==> src/rtl/rc_pwm_capture.sv <==
// Six-channel RC servo PWM high-time capture with per-channel range check and link-loss timeout.
// Optional glitch filter: define RC_GLITCH_FILTER_EN (adds 2 clocks to both edges).
module rc_pwm_capture #(
  parameter int CLK_HZ     = 50_000_000,
  parameter int W          = 12,
  parameter int MIN_US     = 800,
  parameter int MAX_US     = 2200,
  parameter int CENTER_US  = 1500,
  parameter int TIMEOUT_US = 50_000
) (
  input  logic           Clk,
  input  logic           Rst_n,
  input  logic [5:0]     Rec_Pwm,
  output logic [6*W-1:0] Pulse_Width,
  output logic [5:0]     New_Sample,
  output logic [5:0]     Pulse_Err,
  output logic [5:0]     Signal_Lost,
  output logic           All_Lost
);

  localparam int DIV  = CLK_HZ / 1_000_000;
  localparam int PW   = (DIV > 1) ? $clog2(DIV) : 1;
  localparam int TCLG = $clog2(TIMEOUT_US + 1);
  localparam int TW   = (TCLG > 16) ? TCLG : 16;

  typedef enum logic [1:0] {IDLE, HIGH, STUCK} state_t;

  logic [PW-1:0] pre_q;
  logic          tick;

  assign tick = (pre_q == PW'(DIV - 1));

  always_ff @(posedge Clk or negedge Rst_n) begin
    if (!Rst_n) pre_q <= '0;
    else        pre_q <= tick ? '0 : pre_q + PW'(1);
  end

  // Synchronizer and level history reset high: a line that is already high when reset
  // releases is never seen as a rising edge, so a partial pulse cannot be measured.
  logic [5:0] sync1_q, sync2_q, level_q, level_d, rise, fall;

`ifdef RC_GLITCH_FILTER_EN
  logic [5:0] hist1_q, hist2_q, stable;

  assign stable  = ~(sync2_q ^ hist1_q) & ~(hist1_q ^ hist2_q);
  assign level_d = (stable & sync2_q) | (~stable & level_q);

  always_ff @(posedge Clk or negedge Rst_n) begin
    if (!Rst_n) begin
      hist1_q <= '1;
      hist2_q <= '1;
    end else begin
      hist1_q <= sync2_q;
      hist2_q <= hist1_q;
    end
  end
`else
  assign level_d = sync2_q;
`endif

  assign rise = level_d & ~level_q;
  assign fall = ~level_d & level_q;

  always_ff @(posedge Clk or negedge Rst_n) begin
    if (!Rst_n) begin
      sync1_q <= '1;
      sync2_q <= '1;
      level_q <= '1;
    end else begin
      sync1_q <= Rec_Pwm;
      sync2_q <= sync1_q;
      level_q <= level_d;
    end
  end

  for (genvar gi = 0; gi < 6; gi++) begin : g_ch
    state_t         state_q, state_d;
    logic [W-1:0]   wcnt_q, wcnt_d, width_q, width_d, wcnt_inc, wcnt_fin;
    logic [TW-1:0]  tcnt_q, tcnt_d, tcnt_inc;
    logic           ns_q, ns_d, err_q, err_d, lost_q, lost_d, valid, in_range;

    assign wcnt_inc = (wcnt_q == '1) ? wcnt_q : wcnt_q + W'(1);
    // A tick landing on the falling-edge clock still belongs to the pulse.
    assign wcnt_fin = tick ? wcnt_inc : wcnt_q;
    assign in_range = (wcnt_fin >= W'(MIN_US)) && (wcnt_fin <= W'(MAX_US));
    assign tcnt_inc = (tcnt_q == '1) ? tcnt_q : tcnt_q + TW'(1);

    always_comb begin
      state_d = state_q;
      wcnt_d  = wcnt_q;
      width_d = width_q;
      ns_d    = 1'b0;
      err_d   = 1'b0;
      valid   = 1'b0;
      case (state_q)
        IDLE: begin
          if (rise[gi]) begin
            state_d = HIGH;
            wcnt_d  = '0;
          end
        end
        HIGH: begin
          if (fall[gi]) begin
            state_d = IDLE;
            if (in_range) begin
              valid   = 1'b1;
              width_d = wcnt_fin;
              ns_d    = 1'b1;
            end else begin
              err_d = 1'b1;
            end
          end else if (tick) begin
            wcnt_d = wcnt_inc;
            if (wcnt_inc > W'(MAX_US)) begin
              err_d   = 1'b1;
              state_d = STUCK;
            end
          end
        end
        STUCK: begin
          if (fall[gi]) state_d = IDLE;
        end
        default: state_d = IDLE;
      endcase
      tcnt_d = valid ? '0 : (tick ? tcnt_inc : tcnt_q);
      lost_d = valid ? 1'b0 : (lost_q || (tcnt_d >= TW'(TIMEOUT_US)));
    end

    always_ff @(posedge Clk or negedge Rst_n) begin
      if (!Rst_n) begin
        state_q <= IDLE;
        wcnt_q  <= '0;
        width_q <= W'(CENTER_US);
        tcnt_q  <= '0;
        ns_q    <= 1'b0;
        err_q   <= 1'b0;
        lost_q  <= 1'b1;
      end else begin
        state_q <= state_d;
        wcnt_q  <= wcnt_d;
        width_q <= width_d;
        tcnt_q  <= tcnt_d;
        ns_q    <= ns_d;
        err_q   <= err_d;
        lost_q  <= lost_d;
      end
    end

    assign Pulse_Width[gi*W +: W] = width_q;
    assign New_Sample[gi]         = ns_q;
    assign Pulse_Err[gi]          = err_q;
    assign Signal_Lost[gi]        = lost_q;
  end

  assign All_Lost = &Signal_Lost;

endmodule

==> config.mk <==
export PLATFORM = asap7
export DESIGN_NAME = rc_pwm_capture
export DESIGN_NICKNAME = d
export VERILOG_FILES = /design/src/rtl/rc_pwm_capture.sv
export SDC_FILE = /design/constraint.sdc
export NUM_CORES = 1
export LEC_CHECK = 0
export BUFFER_PORTS_ARGS = -buffer_cell BUFx4_ASAP7_75t_R
export CAP_MARGIN = 20
export CORE_MARGIN = 2
export CORE_UTILIZATION = 62
export CORNER = TC
export CTS_CLUSTER_DIAMETER = 8
export DETAILED_ROUTE_END_ITERATION = 16
export GPL_TIMING_DRIVEN = 0
export PLACE_DENSITY_LB_ADDON = 0.1
export SYNTH_ARGS = -nofsm -noshare
export SYNTH_HDL_FRONTEND = slang
export SYNTH_SLANG_ARGS = --single-unit
export TNS_END_PERCENT = 1
==> constraint.sdc <==
# times in ps, capacitances in fF
create_clock -name Clk -period 518 [get_ports Clk]
set_input_delay 51.8 -clock Clk [delete_from_list [all_inputs] [get_ports Clk]]
set_output_delay 51.8 -clock Clk [all_outputs]
set_load 0.5 [all_outputs]
==> results of run 1 <==
==> through the flow <==
stage | std cells | worst slack (ps) | total power [mW]
after floorplan | 2004 | 46.5 | 0.467
after global placement | 2246 | -22.5 | 0.489
after detailed placement | 2249 | -25.2 | 0.494
after CTS | 2333 | -0.447 | 1.06
after global routing | 2335 | -3.94 | 1.09
final | 2335 | 6.96 | 1.06
==> worst register-to-register path, stage by stage (launching register included) <==
cell,delay [ps]
DFFASRHQNx1,55
BUFx2,33
OR5x1,49
BUFx2,36
OR4x2,63
AO32x1,49
OA21x2,25
OA33x2,38
AND3x1,23
AND4x1,29
INVx1,27
BUFx4f,33
AND3x1,30
==> cell usage in the layout (no fill, tap or decap), types with 7 or more instances in the layout <==
cell type / instances
AND2x2: 85
AND3x1: 71
AND4x1: 23
AND5x1: 8
AO21x1: 103
AO22x1: 10
AO32x1: 7
AOI211x1: 9
AOI21x1: 36
BUFx2: 111
BUFx3: 21
BUFx4: 102
BUFx8: 39
DFFASRHQNx1: 294
INVx1: 205
NAND2x1: 65
NOR2x1: 118
NOR3x1: 9
OA211x2: 35
OA21x2: 77
OAI21x1: 61
OAI22x1: 56
OR2x2: 48
OR3x1: 111
OR4x1: 50
OR5x1: 23
TIEHIx1: 294
XNOR2x2: 23
XOR2x2: 37
==> worst paths after layout <==
kind / end / slack [ps] / cells past startpoint
worst min register to register: level_d[2] / 47 / 1
worst max register to register: g_ch[3].tcnt_q[13] / 7 / 12
max in group asynchronous: sync1_q[3] / 266 / 6
worst max-delay path: g_ch[3].tcnt_q[13] / 7 / 12
worst min-delay path: g_ch[5].tcnt_q[4] / 10 / 4
min in group Clk: sync1_q[4] / 11 / 4
==> registers in the layout, indices dropped and copies added, names as in the netlist <==
signal,flops
sync1_q,6
level_q,6
g_ch.tcnt_q,96
g_ch.ns_q,6
g_ch.width_q,72
g_ch.err_q,6
level_d,6
g_ch.state_q,12
pre_q,6
g_ch.wcnt_q,72
g_ch.lost_q,6
==> routing by layer <==
| layer | global-route usage (%) | wire length [um] | up-vias |
|---|---|---|---|
| M1 | - | - | 6468 |
| M2 | 24.7 | 1720 | 9869 |
| M3 | 21.4 | 2520 | 1163 |
| M4 | 2.39 | 579 | 134 |
| M5 | 2.16 | 127 | 0 |
| M6 | 0 | 0 | 0 |
| M7 | 0 | 0 | - |
==> cells by family after synthesis <==
family,Yosys count
AO/OA/AOI/OAI,416
adder cells (fa/ha/maj),2
XOR/XNOR,60
buffers and inverters,316
flip-flops,294
other,1
AND/OR/NAND/NOR,622
==> power by group <==
part	internal (mW)	leakage [nW]	total, mW	switching [mW]
clock network	0.327	12.2	0.569	0.242
registers	0.387	42.5	0.392	0.00494
logic	0.0287	186	0.0965	0.0676
total	0.743	241	1.06	0.314
==> timing repair <==
item,in CTS,in global routing
hold buffers,21,0
endpoints found under the hold margin,173,0
endpoints found under the setup margin,68,103
setup buffers,0,2
gates resized for setup,14,8
pin swaps,0,1
==> cell type report <==
type | instances | area (um^2) | share of cell area, %
buffer | 106 | 8.51 | 2.99
clock buffer | 60 | 9.03 | 3.17
clock inverter | 3 | 0.233 | 0.0819
inverter | 210 | 9.30 | 3.27
multi-input combinational | 1100 | 116 | 40.7
sequential | 294 | 111 | 39.1
tap | 144 | 4.20 | 1.47
tie | 294 | 12.9 | 4.52
timing repair buffer | 124 | 13.1 | 4.61
==> flow_metrics.env, run 1 <==
export IMPL_outcome="completed"
export IMPL_finalSetupViolCount=0
export IMPL_leakage_nw=241
export IMPL_synth_compound_area_share_pct=19.7
export IMPL_cts_tree="built"
export IMPL_yosysTopAreaCellShare_pct=45.6
export IMPL_dieArea_um2=569
export IMPL_drive_gt1_share_pct=28.5
export IMPL_routedWlPerCell_um=2.12
export IMPL_stdcell_area_um2=285
export IMPL_clkSlewWorstSetupHoldPaths_ps=16
export IMPL_drc=0
export IMPL_yosys_cell_count_top_type="DFFASRHQNx1"
export IMPL_grt_pass1_wl_um=7900
export IMPL_io_buffers=98
export IMPL_powerDensity_mw_per_mm2=3710
export IMPL_yosys_area_share_simple_pct=23.6
export IMPL_cts_sinks=294
export IMPL_fp_coreArea_um2=384
export IMPL_rsz0062_at_grt="yes"
export IMPL_cp_arrival_ps=590
export IMPL_die_w_um=23.9
export IMPL_diodes=0
export IMPL_critPathCaptureType="flip-flop"
export IMPL_ant_nets=0
export IMPL_ios=99
export IMPL_holdWs_ps=10.1
export IMPL_ys_warn_count=1
export IMPL_ys_seq_elements=294
export IMPL_r2r_start="g_ch[3].wcnt_q[0]"
export IMPL_async_reset_ff_share_pct=100
export IMPL_cap_viol_max_count=0
export IMPL_synth_common_cells="294 x DFFASRHQNx1, 205 x INVx1, 118 x NOR2x1, 111 x OR3x1, 103 x AO21x1"
export IMPL_synth_comb_area_leader="simple AND/OR/NAND/NOR gates"
export IMPL_crit_path_start_kind="flip-flop"
export IMPL_skew_ps=8.05
export IMPL_worstPathCellList="BUFx2, OR5x1, BUFx2, OR4x2, AO32x1, OA21x2, OA33x2, AND3x1, AND4x1, INVx1, BUFx4f, AND3x1"
export IMPL_startpoint="g_ch[3].wcnt_q[0]"
export IMPL_critPathTopFamily="simple AND/OR/NAND/NOR gates"
export IMPL_initial_utilization_pct=63.7
export IMPL_cts_htree_levels=2
export IMPL_fillerInstances=2013
export IMPL_slew_violations=0
export IMPL_synthAdderAreaFrac_pct=0.107
export IMPL_clockRootBuffer="BUFx4"
export IMPL_yosys_cell_types_count=45
export IMPL_critical_path_peak_fanout=10
export IMPL_areaGrowthSynthToFinish_pct=16.4
export IMPL_clk_latency_ps=100
export IMPL_fmax_mhz=1960
export IMPL_vdd_ir_drop_max_uv=2130
export IMPL_ys_flop_type="DFFASRHQNx1"
export IMPL_nets=2175
export IMPL_synth_xor_area_share_pct=3.93
export IMPL_routabilityCongestion=0.590
export IMPL_final_core_utilization_pct=74.1
export IMPL_hpwl_um=3570
export IMPL_synth_seq_area_share_pct=45.6
export IMPL_post_route_period_util_pct=98.7
export IMPL_via_count=17634
export IMPL_synth_area_per_cell_um2=0.143
export IMPL_maxSlewHeadroom_pct=22.3
export IMPL_cp_slowest_stage_delay_ps=61
export IMPL_worst_pin_slew_ps=249
export IMPL_critPathBufInv=4
export IMPL_grt_max_degree=98
export IMPL_hold_viol_final=0
export IMPL_fin_setup_tns_ps=0
export IMPL_yosys_top_cells_area="DFFASRHQNx1 46%, NOR2x1 4.2%, OR3x1 4.0%"
export IMPL_clockBufferDepth=3
export IMPL_grtUsageTotal_pct=10.4
export IMPL_critPathRequiredTime_ps=597
export IMPL_placed_area_um2=273
export IMPL_period_minus_slack_ps=511
export IMPL_path_class="flip-flop to flip-flop"
export IMPL_synth_largest_area_cell="DFFASRHQNx1"
export IMPL_min_path_type="input pin to async pin"
export IMPL_cts_made_buffers=37
export IMPL_drt_iter0_drc=529
export IMPL_critPathSlowestCell="OR4x2"
export IMPL_syn_inst=1711
export IMPL_grt_pass1_vias=15783
export IMPL_grt_overflow_total=0
export IMPL_die_y_um=23.9
export IMPL_via_per_inst=7.55
export IMPL_drt_wl_total_um=4950
export IMPL_syn_area_um2=245
export IMPL_rows=72
export IMPL_dr_pass1_iters=4
Note: power is estimated with default switching activity, not from simulation.
==> run 2, diff against run 1 <==
ABC_AREA = 1   (was default)
CORE_UTILIZATION = 67   (was 62)
clock period = 611 ps   (was 518 ps; I/O delays follow)
==> run 2 against run 1 <==
Compared with the run above: final cell count increased by 12%; clock skew decreased by 0.27 ps; sequential share of layout area decreased by 2.2 points; die area decreased by 0.57%; wire length increased by 0.59%; combinational power decreased by 24%; critical path depth increased by 5; count of clock-buffer cells in the layout decreased by 2; highest routed layer unchanged.
==> flow_metrics.env, run 2 <==
export IMPL_outcome="completed"
export IMPL_drc=0
export IMPL_drt_iter0_drc=352
export IMPL_grt_pass1_vias=16793
export IMPL_initial_utilization_pct=68.5
export IMPL_vdd_ir_drop_max_uv=1470
export IMPL_layout_common_cells="403 x INVx1, 294 x DFFASRHQNx1, 294 x TIEHIx1"
export IMPL_holdWs_ps=9.53
export IMPL_drive_gt1_share_pct=22.0
export IMPL_cp_slowest_stage_delay_ps=70
export IMPL_cpMostUsedCell="NAND2x1"
export IMPL_critPathSlowestCell="DFFASRHQNx1"
export IMPL_reg_top3="g_ch.tcnt_q: 96 flops, g_ch.wcnt_q: 72 flops, g_ch.width_q: 72 flops"
export IMPL_fp_coreArea_um2=383
export IMPL_ios=99
export IMPL_ant_nets=0
export IMPL_fmax_mhz=1930
export IMPL_skew_ps=7.78
export IMPL_rows=72
export IMPL_cts_tree="built"
export IMPL_worstPathCellList="INVx2, NOR2x2, NAND3x2, INVx3, BUFx3, BUFx3, OAI21x1, NOR2x1, NAND2x1, NOR2x1, NAND2x1, NOR2x1, XOR2x2, NAND2x1, NAND2x1, OAI21x1, AOI21x1"
export IMPL_syn_area_um2=263
export IMPL_routabilityCongestion=0.610
export IMPL_final_common_cell="INVx1"
export IMPL_async_reset_ff_share_pct=100
export IMPL_synth_area_per_cell_um2=0.131
export IMPL_post_route_period_util_pct=84.9
export IMPL_wl_m3_um=2640
export IMPL_areaGrowthSynthToFinish_pct=14.8
export IMPL_top_register="g_ch.tcnt_q"
export IMPL_cts_made_buffers=37
export IMPL_clk_latency_ps=98
export IMPL_powerDensity_mw_per_mm2=2900
export IMPL_grt_overflow_total=0
export IMPL_synth_largest_area_cell="DFFASRHQNx1"
export IMPL_die_w_um=23.8
export IMPL_dieArea_um2=566
export IMPL_clockRootBuffer="BUFx4"
export IMPL_wl_m2_um=1700
export IMPL_path_class="flip-flop to flip-flop"
export IMPL_drt_wl_total_um=4980
export IMPL_critical_path_peak_fanout=10
export IMPL_via_per_inst=6.88
export IMPL_synth_common_cells="403 x INVx1, 294 x DFFASRHQNx1, 202 x NOR2x1, 180 x NAND2x1, 137 x AND2x2"
export IMPL_cap_viol_max_count=0
export IMPL_rsz0062_at_grt="no"
export IMPL_hp_start="Rec_Pwm[5]"
export IMPL_grtUsageTotal_pct=10.6
export IMPL_crit_path_start_kind="flip-flop"
export IMPL_slew_violations=0
export IMPL_yosysTopAreaCellShare_pct=42.5
export IMPL_maxSlewHeadroom_pct=11.1
export IMPL_stdcell_area_um2=301
export IMPL_ys_seq_elements=294
export IMPL_yosys_top_cells_area="DFFASRHQNx1 42%, NOR2x1 6.7%, INVx1 6.7%"
export IMPL_synth_seq_area_share_pct=42.5
export IMPL_diodes=0
export IMPL_syn_inst=2001
export IMPL_wl_m4_um=508
export IMPL_worst_pin_slew_ps=284
export IMPL_startpoint="pre_q[1]"
export IMPL_period_minus_slack_ps=519
export IMPL_critPathRequiredTime_ps=685
export IMPL_grt_pass1_wl_um=8080
export IMPL_die_y_um=23.8
export IMPL_place_inst=2539
export IMPL_critPathCaptureType="flip-flop"
export IMPL_nets=2462
export IMPL_r2r_start="pre_q[1]"
export IMPL_final_core_utilization_pct=78.6
export IMPL_ys_warn_count=1
export IMPL_finalSetupViolCount=0
export IMPL_min_path_type="input pin to flip-flop"
export IMPL_dr_pass1_iters=4
export IMPL_clkSlewWorstSetupHoldPaths_ps=16
export IMPL_hpwl_um=3770
export IMPL_placed_area_um2=291
export IMPL_clockBufferDepth=3
export IMPL_yosys_cell_count_top_type="INVx1"
export IMPL_leakage_nw=253
export IMPL_cts_sinks=294
export IMPL_fin_setup_tns_ps=0
export IMPL_routedWlPerCell_um=1.90
export IMPL_final_cells=2619
export IMPL_grt_max_degree=96
export IMPL_ys_flop_type="DFFASRHQNx1"
export IMPL_io_buffers=98
export IMPL_cp_arrival_ps=593
export IMPL_hold_viol_final=0
export IMPL_cts_htree_levels=2
export IMPL_largest_register_ffs=96
export IMPL_yosys_cell_types_count=40
export IMPL_via_count=18009
-- run 2: changes by cell type after synthesis, sizes merged, moves of 43 or more --
cell and change:
AND2 +52, AO22 +47, AOI21 +66, INV +208
NAND2 +125, NOR2 +95, OA21 -47, OAI22 -50
OR3 -86, OR4 -43
-- run 2: final timing paths --
path                                            end  slack (ps)  cells past startpoint
worst max-delay path                 g_ch[5].lost_q          92                     17
worst min-delay path                     sync1_q[5]          10                      3
worst max register to register       g_ch[5].lost_q          92                     17
worst min register to register           level_d[3]          43                      1
max in group asynchronous       g_ch[4].width_q[10]         396                      5
min in group asynchronous              g_ch[3].ns_q          10                      4
-- run 2: worst max-delay path: cells and delay by family, from the launching register on --
family | cells | cell delay [ps]
AND/OR/NAND/NOR | 9 | 184
AO/OA/AOI/OAI | 3 | 54
XOR/XNOR | 1 | 36
flip-flops | 1 | 70
buffers and inverters | 4 | 135
-- run 2: layout make-up --
class	count	area (um^2)
inverter	418	18.6
tie	294	12.9
sequential	294	111
fill	1885	81.8
buffer	65	5.37
tap	144	4.20
multi-input combinational	1223	127
timing repair buffer	121	12.9
clock buffer	58	8.75
clock inverter	2	0.146
-- run 2: kinds of logic (layout without fill, tap and decap cells) --
group           count (synthesis)  in the layout  synth area share, %
compound gates                429            429                 18.1
xor+xnor                       64             64                 3.91
buf+inv                       483            664                 9.12
flops                         294            294                 42.5
other cells                     1            294               0.0167
simple gates                  730            730                 26.4
-- run 2: per-layer routing --
metal / share of wire, % / GRT usage, % / vias to the layer above
M7: 0 / 0 / -
M3: 53 / 23.5 / 1023
M2: 34 / 23.9 / 9947
M4: 10 / 2.29 / 139
M1: - / - / 6900
M6: 0 / 0 / 0
M5: 2.5 / 1.86 / 0
-- run 2: power by group --
group / leakage (nW) / internal (mW) / switching [mW]
Clock: 11.7 / 0.268 / 0.199
Sequential: 42.4 / 0.329 / 0.00290
Combinational: 199 / 0.0208 / 0.0527
-- run 2: timing repair --
item                                   CTS  global route
setup endpoints to repair                0             0
gates resized for setup                  0             0
hold buffers                            16             4
endpoints found under the hold margin   53             4
setup buffers                            0             0
-- run 2: per-stage QoR --
| stage | setup WS, ps | power (mW) |
|---|---|---|
| 2_1_floorplan | 165 | 0.386 |
| 3_3_place_gp | 103 | 0.406 |
| 3_5_place_dp | 100 | 0.410 |
| 4_1_cts | 96.7 | 0.874 |
| 5_1_grt | 73.4 | 0.902 |
| 6_report | 92.1 | 0.872 |
==> run 3, diff against run 2 <==
CORE_UTILIZATION = 62   (was 67)
clock period = 520 ps   (was 611 ps; I/O delays follow)
==> run 3 against run 2 <==
Compared with the run above: global-route usage decreased by 0.79 points; via count decreased by 1.2%; largest cell class unchanged; total power increased by 17%; wire length decreased by 0.88%; setup slack got worse by 72 ps; sequential share of layout area decreased by 0.077 points; sequential power increased by 17%; flip-flop and latch count unchanged; combinational power increased by 17%; final cell count increased by 0.50%; clock skew decreased by 0.38 ps; die area increased by 6.7%.
==> flow_metrics.env, run 3 (synthesis results as in run 2) <==
export IMPL_outcome="completed"
export IMPL_ff2ff_path_depth=17
export IMPL_maxSlewHeadroom_pct=12.1
export IMPL_min_path_type="input pin to async pin"
export IMPL_grt_max_degree=100
export IMPL_clock_power_share_pct=53.4
export IMPL_clockBufferDepth=3
export IMPL_largest_register_ffs=96
export IMPL_grt_pass1_wl_um=8100
export IMPL_reg_top3="g_ch.tcnt_q: 96 flops, g_ch.wcnt_q: 72 flops, g_ch.width_q: 72 flops"
export IMPL_final_common_cell="INVx1"
export IMPL_critPathBufInv=4
export IMPL_drive_gt1_share_pct=22.2
export IMPL_dr_pass1_iters=4
export IMPL_layout_common_cells="403 x INVx1, 294 x DFFASRHQNx1, 294 x TIEHIx1"
export IMPL_critPathRequiredTime_ps=596
export IMPL_areaGrowthSynthToFinish_pct=15.0
export IMPL_drc=0
export IMPL_cts_htree_levels=2
export IMPL_critPathTopFamily="simple AND/OR/NAND/NOR gates"
export IMPL_critical_path_peak_fanout=10
export IMPL_vdd_ir_drop_max_uv=2110
export IMPL_switching_share_pct=29.6
export IMPL_cp_arrival_ps=576
export IMPL_p_int_uw=719
export IMPL_initial_utilization_pct=63.2
export IMPL_grt_pass1_vias=16816
export IMPL_final_core_utilization_pct=72.7
export IMPL_cap_viol_max_count=0
export IMPL_slew_violations=0
export IMPL_cts_tree="built"
export IMPL_power_switching_uw=303
export IMPL_path_depth=17
export IMPL_critPathCaptureType="flip-flop"
export IMPL_via_count=17788
export IMPL_fmax_mhz=2000
export IMPL_via_per_inst=6.76
export IMPL_path_class="flip-flop to flip-flop"
export IMPL_hold_viol_final=0
export IMPL_place_inst=2545
export IMPL_worstPathCellList="INVx2, NOR2x2, NAND3x2, INVx4, BUFx3, BUFx6f, OAI21x1, NOR2x1, NAND2x1, NOR2x1, NAND2x1, NOR2x1, XOR2x2, NAND2x1, NAND2x1, OAI21x1, AOI21x1"
export IMPL_skew_ps=7.40
export IMPL_die_y_um=24.6
export IMPL_reg2reg_slack_ps=20
export IMPL_die_w_um=24.6
export IMPL_drt_wl_total_um=4930
export IMPL_seq_power_share_pct=38.1
export IMPL_crit_path_start_kind="flip-flop"
export IMPL_worst_pin_slew_ps=281
export IMPL_ant_nets=0
export IMPL_leakage_nw=254
export IMPL_r2r_start="pre_q[1]"
export IMPL_fin_setup_tns_ps=0
export IMPL_nets=2466
export IMPL_cts_sinks=294
export IMPL_cpMostUsedCell="NAND2x1"
export IMPL_post_route_period_util_pct=96.1
export IMPL_dieArea_um2=604
export IMPL_powerDensity_mw_per_mm2=3380
export IMPL_rows=75
export IMPL_final_cells=2632
export IMPL_ios=99
export IMPL_routedWlPerCell_um=1.87
export IMPL_clk_latency_ps=99
export IMPL_total_power_mw=1.02
export IMPL_diodes=0
export IMPL_pwr_share_comb_pct=8.4
export IMPL_grt_overflow_total=0
export IMPL_routabilityCongestion=0.588
export IMPL_rr_endpoint="g_ch[5].lost_q"
export IMPL_cts_made_buffers=37
export IMPL_cp_slowest_stage_delay_ps=69
export IMPL_fp_coreArea_um2=416
export IMPL_io_buffers=98
export IMPL_grtUsageTotal_pct=9.84
export IMPL_drt_iter0_drc=339
export IMPL_holdWs_ps=7.77
export IMPL_clkSlewWorstSetupHoldPaths_ps=16
export IMPL_top_register="g_ch.tcnt_q"
export IMPL_period_minus_slack_ps=500
export IMPL_critPathSlowestCell="DFFASRHQNx1"
export IMPL_finalSetupViolCount=0
export IMPL_rsz0062_at_grt="no"
export IMPL_hpwl_um=3720
export IMPL_clockRootBuffer="BUFx4"
## run 3: changes by cell type in the layout (fill, tap and decap cells not counted), sizes merged
cell / delta
BUF: +5
INV: +2
## run 3: how the worst max path moves through the flow
stage	to	start
floorplan	g_ch[1].tcnt_q[3]	g_ch[1].wcnt_q[0]
global placement	g_ch[5].lost_q	pre_q[1]
detailed placement	g_ch[5].lost_q	pre_q[1]
CTS	g_ch[5].lost_q	pre_q[1]
global route	g_ch[5].lost_q	pre_q[1]
finish	g_ch[5].lost_q	pre_q[1]
## run 3: cell type report
| class | count | area, um^2 |
|---|---|---|
| Sequential cell | 294 | 111 |
| Tie cell | 294 | 12.9 |
| Timing Repair Buffer | 125 | 13.2 |
| Multi-Input combinational cell | 1223 | 127 |
| Clock buffer | 59 | 8.59 |
| Fill cell | 2253 | 114 |
| Clock inverter | 4 | 0.321 |
| Inverter | 418 | 18.6 |
| Tap cell | 150 | 4.37 |
| Buffer | 65 | 5.44 |
## run 3: worst register-to-register path: cells and delay by family, from the launching register on
family | cells | stage delay, ps
xor gates and xnor gates | 1 | 36
buffers and inverters | 4 | 130
AOI/OAI and AO/OA | 3 | 58
and+or+nand+nor | 9 | 185
DFF | 1 | 69
## run 3: per-layer routing
layer	vias up	GRT usage, %	routed length, um
M7	-	0	0
M6	0	0	1
M5	2	1.59	102
M4	139	2.20	472
M3	982	21.4	2590
M2	9754	22.5	1770
M1	6911	-	-
## run 3: repair_timing
item,4_1_cts,5_1_grt
resized for setup,0,4
hold buffers,20,0
hold endpoints to repair,89,0
setup endpoints to repair,0,44
setup buffers,0,4
## run 3: power by group through the flow
stage | Clock, mW | Sequential (mW) | Combinational, mW
2_1_floorplan | 0 | 0.398 | 0.0547
3_3_place_gp | 0 | 0.399 | 0.0781
3_5_place_dp | 0 | 0.399 | 0.0827
4_1_cts | 0.553 | 0.390 | 0.0853
5_1_grt | 0.577 | 0.390 | 0.0921
6_report | 0.546 | 0.390 | 0.0863
## run 3: through the flow
step | area [um^2] | setup WS, ps
after floorplan | 275 | 74.2
after global placement | 290 | 9.86
after detailed placement | 291 | 3.71
after CTS | 302 | 2.09
after global routing | 302 | 2.22
final | 302 | 20.5
